$ cat config.mk
export PLATFORM = ihp-sg13g2
export DESIGN_NAME = hssi_prmgmt_responder
export DESIGN_NICKNAME = d
export VERILOG_FILES = /design/src/rtl/hssi_prmgmt_responder.sv
export SDC_FILE = /design/constraint.sdc
export NUM_CORES = 1
export LEC_CHECK = 0
export BUFFER_PORTS_ARGS = -buffer_cell sg13g2_buf_2
export CAP_MARGIN = 20
export CORE_ASPECT_RATIO = 0.5
export CORE_UTILIZATION = 51
export DETAILED_ROUTE_END_ITERATION = 16
export PLACE_DENSITY = 0.82
export SYNTH_ARGS = -nofsm -noshare
export SYNTH_HDL_FRONTEND = slang
export SYNTH_SLANG_ARGS = --single-unit
export TNS_END_PERCENT = 30
$ cat constraint.sdc
create_clock -name clk -period 1.8 [get_ports clk]
set_input_delay 0.36 -clock clk [delete_from_list [all_inputs] [get_ports clk]]
set_output_delay 0.36 -clock clk [all_outputs]
set_load 0.005 [all_outputs]
$ cat src/rtl/hssi_prmgmt_responder.sv
// AFU-side HSSI PR-management endpoint: edge-triggered register access over cmd/addr/din,
// 2-stage read pipe on dout, and the a2f_init_start / f2a_init_done handshake sequencer.
module hssi_prmgmt_responder #(
  parameter int NUM_REGS     = 8,
  parameter int INIT_DLY     = 16,
  parameter int INIT_TIMEOUT = 4096
) (
  input  logic                     clk,
  input  logic                     reset,
  input  logic [15:0]              prmgmt_cmd,
  input  logic [15:0]              prmgmt_addr,
  input  logic [31:0]              prmgmt_din,
  input  logic                     prmgmt_freeze,
  input  logic                     prmgmt_ram_ena,
  output logic [31:0]              prmgmt_dout,
  output logic                     prmgmt_fatal_err,
  output logic                     init_start,
  input  logic                     init_done,
  output logic [NUM_REGS*32-1:0]   cfg_q
);

  localparam int AW      = (NUM_REGS > 1) ? $clog2(NUM_REGS) : 1;
  localparam int CNT_MAX = (INIT_TIMEOUT > INIT_DLY) ? INIT_TIMEOUT : INIT_DLY;
  localparam int CW      = $clog2(CNT_MAX + 1);

  localparam logic [2:0] S_IDLE      = 3'd0;
  localparam logic [2:0] S_START_DLY = 3'd1;
  localparam logic [2:0] S_WAIT_DONE = 3'd2;
  localparam logic [2:0] S_RUN       = 3'd3;
  localparam logic [2:0] S_ERR       = 3'd4;

  logic [1:0]    cmd_hist_q;
  logic [31:0]   regs_q [NUM_REGS];
  logic          rd_vld_q;
  logic [31:0]   rd_data_q;
  logic [31:0]   dout_q;
  logic          fatal_q, fatal_d;
  logic [7:0]    err_cnt_q, err_cnt_d;
  logic [2:0]    state_q, state_d;
  logic [CW-1:0] cnt_q, cnt_d;
  logic          fsm_fatal;

  logic          accept, wr_edge, rd_edge;
  logic          wr_go, rd_go, conflict, bad_access;
  logic          addr_ok, addr_zero;
  logic [AW-1:0] addr_idx;
  logic [31:0]   status, rd_mux;
  logic          unused_cmd;

  // Only bits [1:0] carry meaning; the rest of the command word is reserved.
  assign unused_cmd = ^prmgmt_cmd[15:2];

  assign accept     = ~prmgmt_freeze & prmgmt_ram_ena;
  assign wr_edge    = prmgmt_cmd[0] & ~cmd_hist_q[0];
  assign rd_edge    = prmgmt_cmd[1] & ~cmd_hist_q[1];
  assign wr_go      = accept & wr_edge & ~rd_edge;
  assign rd_go      = accept & rd_edge & ~wr_edge;
  assign conflict   = accept & wr_edge & rd_edge;
  assign addr_ok    = prmgmt_addr < 16'(NUM_REGS);
  assign addr_zero  = prmgmt_addr == 16'd0;
  assign addr_idx   = prmgmt_addr[AW-1:0];
  assign bad_access = (wr_go | rd_go) & ~addr_ok;

  assign status = {16'h0000, err_cnt_q, 3'b000, fatal_q, init_done, state_q};

  always_comb begin
    // NOTE: every always_comb output gets a default first so no path can infer a latch.
    rd_mux = 32'h0;
    if (addr_zero)    rd_mux = status;
    else if (addr_ok) rd_mux = regs_q[addr_idx];
  end

  always_comb begin
    err_cnt_d = err_cnt_q;
    if ((conflict | bad_access) && (err_cnt_q != 8'hFF)) err_cnt_d = err_cnt_q + 8'd1;
  end

  always_comb begin
    state_d   = state_q;
    cnt_d     = cnt_q;
    fsm_fatal = 1'b0;
    if (prmgmt_freeze) begin
      state_d = S_IDLE;
      cnt_d   = '0;
    end else begin
      case (state_q)
        S_IDLE: begin
          state_d = S_START_DLY;
          cnt_d   = '0;
        end
        S_START_DLY: begin
          if (cnt_q == CW'(INIT_DLY - 1)) begin
            state_d = S_WAIT_DONE;
            cnt_d   = '0;
          end else begin
            cnt_d = cnt_q + 1'b1;
          end
        end
        S_WAIT_DONE: begin
          if (init_done) begin
            state_d = S_RUN;
            cnt_d   = '0;
          end else if (cnt_q == CW'(INIT_TIMEOUT - 1)) begin
            state_d   = S_ERR;
            cnt_d     = '0;
            fsm_fatal = 1'b1;
          end else begin
            cnt_d = cnt_q + 1'b1;
          end
        end
        // Entering RUN needs init_done high, so a low level here is always a fall.
        S_RUN: begin
          if (!init_done) begin
            state_d   = S_ERR;
            fsm_fatal = 1'b1;
          end
        end
        S_ERR:   state_d = S_ERR;
        default: state_d = S_IDLE;
      endcase
    end
  end

  assign fatal_d = fatal_q | conflict | fsm_fatal;

  always_ff @(posedge clk) begin
    if (reset) begin
      cmd_hist_q <= 2'b00;
      rd_vld_q   <= 1'b0;
      rd_data_q  <= 32'h0;
      dout_q     <= 32'h0;
      fatal_q    <= 1'b0;
      err_cnt_q  <= 8'h00;
      state_q    <= S_IDLE;
      cnt_q      <= '0;
      // NOTE: the register file is visible on cfg_q, so it must come out of reset as zeros.
      for (int i = 0; i < NUM_REGS; i++) regs_q[i] <= 32'h0;
    end else begin
      cmd_hist_q <= prmgmt_cmd[1:0];
      rd_vld_q   <= rd_go;
      if (rd_go)    rd_data_q <= rd_mux;
      if (rd_vld_q) dout_q    <= rd_data_q;
      fatal_q    <= fatal_d;
      err_cnt_q  <= err_cnt_d;
      state_q    <= state_d;
      cnt_q      <= cnt_d;
      // Address 0 is the read-only status word; writes to it are silently dropped.
      if (wr_go && addr_ok && !addr_zero) regs_q[addr_idx] <= prmgmt_din;
    end
  end

  always_comb begin
    cfg_q = '0;
    for (int i = 0; i < NUM_REGS; i++) cfg_q[32*i +: 32] = regs_q[i];
  end

  assign prmgmt_dout      = dout_q;
  assign prmgmt_fatal_err = fatal_q;
  assign init_start       = (state_q == S_WAIT_DONE) | (state_q == S_RUN);

endmodule
# Yosys cells after proc, flatten, opt, wreduce, memory -nomap -nowiden
# Memories as Yosys holds them, arrays and structs flattened.
# Cells that the tools add are included.
# totals
ff_bits	92
ramBits	256
in_bits	69
output_inout_bits	290
wordCells	76
memories	1
# classes
n_addsub	2
magnitude_cmp	1
n_eq_ne	10
mux	24
n_bitwise	20
n_reduce_logical	10
# memory_table
name	depth	width	rd	rd_ports_with_merged_regs	wr	line	source
regs_q	8	32	9	0	8	33	logic [31:0] regs_q [NUM_REGS];
# op_table
cell	count
32-bit 2-to-1 mux	3
13-bit 2-to-1 mux	3
13-bit case mux with 3 select lines	1
32-bit OR reduction	1
16-bit logical NOT	1
16-bit by 4-bit < comparator with 1-bit output (second input constant)	1
3-bit 2-to-1 mux	5
3-bit case mux with 5 select lines	1
13-bit by 1-bit adder with 13-bit output (second input constant)	1
13-bit by 12-bit == test with 1-bit output (second input constant)	1
13-bit by 4-bit == test with 1-bit output (second input constant)	1
1-bit 2-to-1 mux	10
1-bit bitwise AND	9
8-bit by 1-bit adder with 8-bit output (second input constant)	1
8-bit != test (second input constant)	1
3-bit by 2-bit == test with 1-bit output (second input constant)	2
1-bit inverter	6
1-bit bitwise OR	5
2-bit != test (second input constant)	2
3-bit by 1-bit == test with 1-bit output (second input constant)	1
3-bit == test (second input constant)	1
1-bit logical AND	3
3-bit logical NOT	1
3-bit != test (second input constant)	1
other kinds (5)	5

# Depth between registers and ports, before layout
# depth
depth_word	11
mapped_depth	9
ltp_nobuf	5

# Least setup slack after synthesis
# No wires, ideal clock.
# synth_path
kind	input -> register
from	in prmgmt_addr[8]
to	mem regs_q[5][26]
setup_ns	0.127
t_arrival_ns	1.265
required_time_ns	1.673
setup_slack_ns	0.408
path_stages	8
n_path_buf	3
path_cell_list	nor4_2 nand2_2 buf_8 nor4_2 buf_8 buf_16 nand2_1 o21ai_1
# synth_lines
element	line	source
start, declared	11	input logic [15:0] prmgmt_addr,
end, declared	33	

==> impl_metrics.ini <==
[flow_run]
cap_viol_max_count = 0

[pwr]
clkPwrFrac_pct = 37.5
power.switching_mw = 2.49
peakVddDrop_mv = 10.4
pwr_density_cell_nw_per_um2 = 436
p_seq_share_pct = 58.7
intPower_mw = 13.7
power_frac_comb_pct = 3.7
leakagePower_nw = 1570
switching_share_pct = 15.4

[global_routing]
grt_max_degree = 9
grt_pass1_vias = 14000
grt_usage_pct = 12.0
antenna_found_initial = 0
grt-ovfl-total = 0
grt_pass1_wl_mm = 109

[worst_setup_path]
cp_common_cell = buf_2
crit_arrival_ps = 1710
reg2reg_to = regs_q[4][0]
r2r_cells = 8
cp_num_buf_inv = 4
rrSetupSlack_ps = 260
crit_path_end_kind = flip-flop
criticalPathCategory = input pin to flip-flop
max_stage_delay_ps = 250
worstPathMaxFanout = 7
crit_slowest_cell = nor4_2
startpoint_type = input pin
startpoint = prmgmt_addr[8]
rr_startpoint = cmd_hist_q[0]
cp_top_family = simple AND/OR/NAND/NOR gates
crit_chain = buf_2, nor4_2, nand2_2, buf_2, nor4_2, buf_4, buf_2, nand2_1, o21ai_1
crit_required_ps = 1920

[detailed_routing]
dr_total_vias = 14800
via_per_inst = 5.91
wl_per_cell_um = 30.2
firstDrtPassIters = 7
wl_mm = 75.4
drt_iter0_drc = 1139
ant_nets = 0
drc_errors = 0

[final_layout]
diodes = 0
nNetsFinal = 2570
seqCellArea_um2 = 15500
multi_input_area_um2 = 11800
fill_cells = 2814
final_layout_size_suffix_gt1_share_pct = 20.4
finalNonFillerCells = 2500
area_growth_pct = 23.5

[logic_synthesis]
yosys-top-cells-count = dfrbpq_1, o21ai_1, nand2b_1
yosys.area.top_type_share_pct = 51.4
syn-cell-area_um2 = 30100
syn_avg_cell_area_um2 = 17.1
yosysTopAreaCell = dfrbpq_1
synth_area_leaders = dfrbpq_1, o21ai_1, nand2b_1, nand2_1, buf_8
yosysMostFrequentCell = dfrbpq_1
ys_seq_area_share_pct = 51.4
synth_cell_types = 36
synth_ff_type = dfrbpq_1
ys_ff_latch = 316
syn_inst = 1758
yosysWarnings = 1

[clock_tree]
cts.htree.levels = 3
cts_hold_buf = 0
path_clk_slew_ps = 20
post_cts_resized = 0
cts_tree = done
clockBufferDepth = 3
root_buffer = buf_16
cts_inserted_buffers = 49
cts_setup_buffers = 0
clk_latency_ps = 270
clock_sinks = 316

[hold_path]
hold_path_class = input pin to flip-flop
min_to = cmd_hist_q[1]
min_path_cells = 2
worstHoldStart = prmgmt_cmd[1]

[timing]
relSlewSlack_pct = 84.5
hold_viol = 0
period_minus_slack_ps = 1590
holdWs_ps = 265
max_freq_ghz = 0.628
fin_worst_skew_ps = 5.36
drv_fanout = 0
setup-violations-final = 0
setup_ws_ps = 208
tightest_slew_ps = 388
rsz0062_at_grt = no
maxSlewViolCount = 0
finalSetupTns_ps = 0
fin_crit_sh_pct = 88.5

[floorplan]
core.rowCount = 45
die_y_um = 207
die_area_um2 = 78400
die_w_um = 379
coreArea_um2 = 58400
initial_core_util_pct = 51.6
tapcell.inserted = 0
ioPinCount = 359

[place]
dp_hpwl_mm = 59.8
place_ws_ps = 4.81
port-buffer-count = 312
placed_cells = 2450
gp_congestion = 0.493

[run_status]
status = complete, no violations
sequential cells by signal (all words and copies together), names as in the netlist:
register,cells
cmd_hist_q,2
cnt_q,13
err_cnt_q,8
prmgmt_dout,32
prmgmt_fatal_err,1
rd_data_q,32
rd_vld_q,1
regs_q,224
state_q,3
cell usage in the layout, fill, tap and decap left out, types with 12 or more instances in the layout:
cell type | Yosys | final
a21o_1 | 12 | 12
a21oi_1 | 69 | 69
a22oi_1 | 60 | 60
buf_1 | 87 | 151
buf_16 | 7 | 50
buf_2 | 48 | 371
buf_4 | 16 | 12
buf_8 | 47 | 16
dfrbpq_1 | 316 | 316
inv_1 | 17 | 17
mux2_1 | 43 | 43
mux4_1 | 14 | 14
nand2_1 | 260 | 260
nand2_2 | 45 | 45
nand2b_1 | 266 | 266
nand3_1 | 35 | 35
nor2_1 | 52 | 52
nor2b_1 | 15 | 15
o21ai_1 | 275 | 275
tiehi | 1 | 316
tielo | 1 | 32
final cells by class:
class | count | share of cell area, %
timing repair buffer | 551 | 13.6
clock buffer | 49 | 5.97
clock inverter | 1 | 0.0292
tie | 348 | 6.78
multi-input combinational | 1218 | 31.8
inverter | 17 | 0.249
sequential | 316 | 41.6
cell families after synthesis:
| group | after synthesis | synth area share, % |
|---|---|---|
| and+or+nand+nor | 728 | 21.1 |
| AOI/OAI and AO/OA | 424 | 13.4 |
| DFF | 316 | 51.4 |
| buffers and inverters | 222 | 9.35 |
| muxes | 57 | 4.36 |
| xor gates and xnor gates | 9 | 0.433 |
| other | 2 | 0.0481 |
power by group through the flow:
stage	sequential, mW	clock, mW	combinational [mW]
5_1_grt	9.53	6.30	0.657
4_1_cts	9.53	6.07	0.582
3_5_place_dp	9.61	0	0.577
2_1_floorplan	9.60	0	0.435
6_report	9.53	6.09	0.608
3_3_place_gp	9.61	0	0.571
how the worst max path moves through the flow:
stage,depth (start not counted),slack [ps],end
final,9,210,regs_q[1][7]
after global placement,10,50,regs_q[6][22]
after global routing,8,180,regs_q[4][0]
after CTS,9,300,regs_q[1][7]
after floorplan,8,410,regs_q[5][26]
after detailed placement,9,5,regs_q[4][0]
metrics by stage:
| step | util (%) | total power [mW] | instance area [um2] |
|---|---|---|---|
| 5_1_grt | 63.8 | 16.5 | 37200 |
| 2_1_floorplan | - | 10.0 | 32700 |
| 4_1_cts | 63.8 | 16.2 | 37200 |
| 6_report | 63.8 | 16.2 | 37200 |
| 3_3_place_gp | 59.9 | 10.2 | 35000 |
| 3_5_place_dp | 59.9 | 10.2 | 35000 |
worst reg2reg max path: stages (launching register included):
cell      delay, ps
dfrbpq_1        170
nand2b_1        100
or4_1           280
buf_2           150
nor4_2          200
buf_2           190
buf_1           170
nand2_1          90
o21ai_1          50
metal layers:
metal	share of wire [%]	GRT usage [%]	wire, um	vias to the layer above
Metal1	-	-	-	7280
Metal2	53	31.6	40300	6756
Metal3	39	17.2	29800	718
Metal4	6.9	0.911	5240	14
Metal5	0.16	0	120	-
Note: power is estimated with default switching activity, not from simulation.
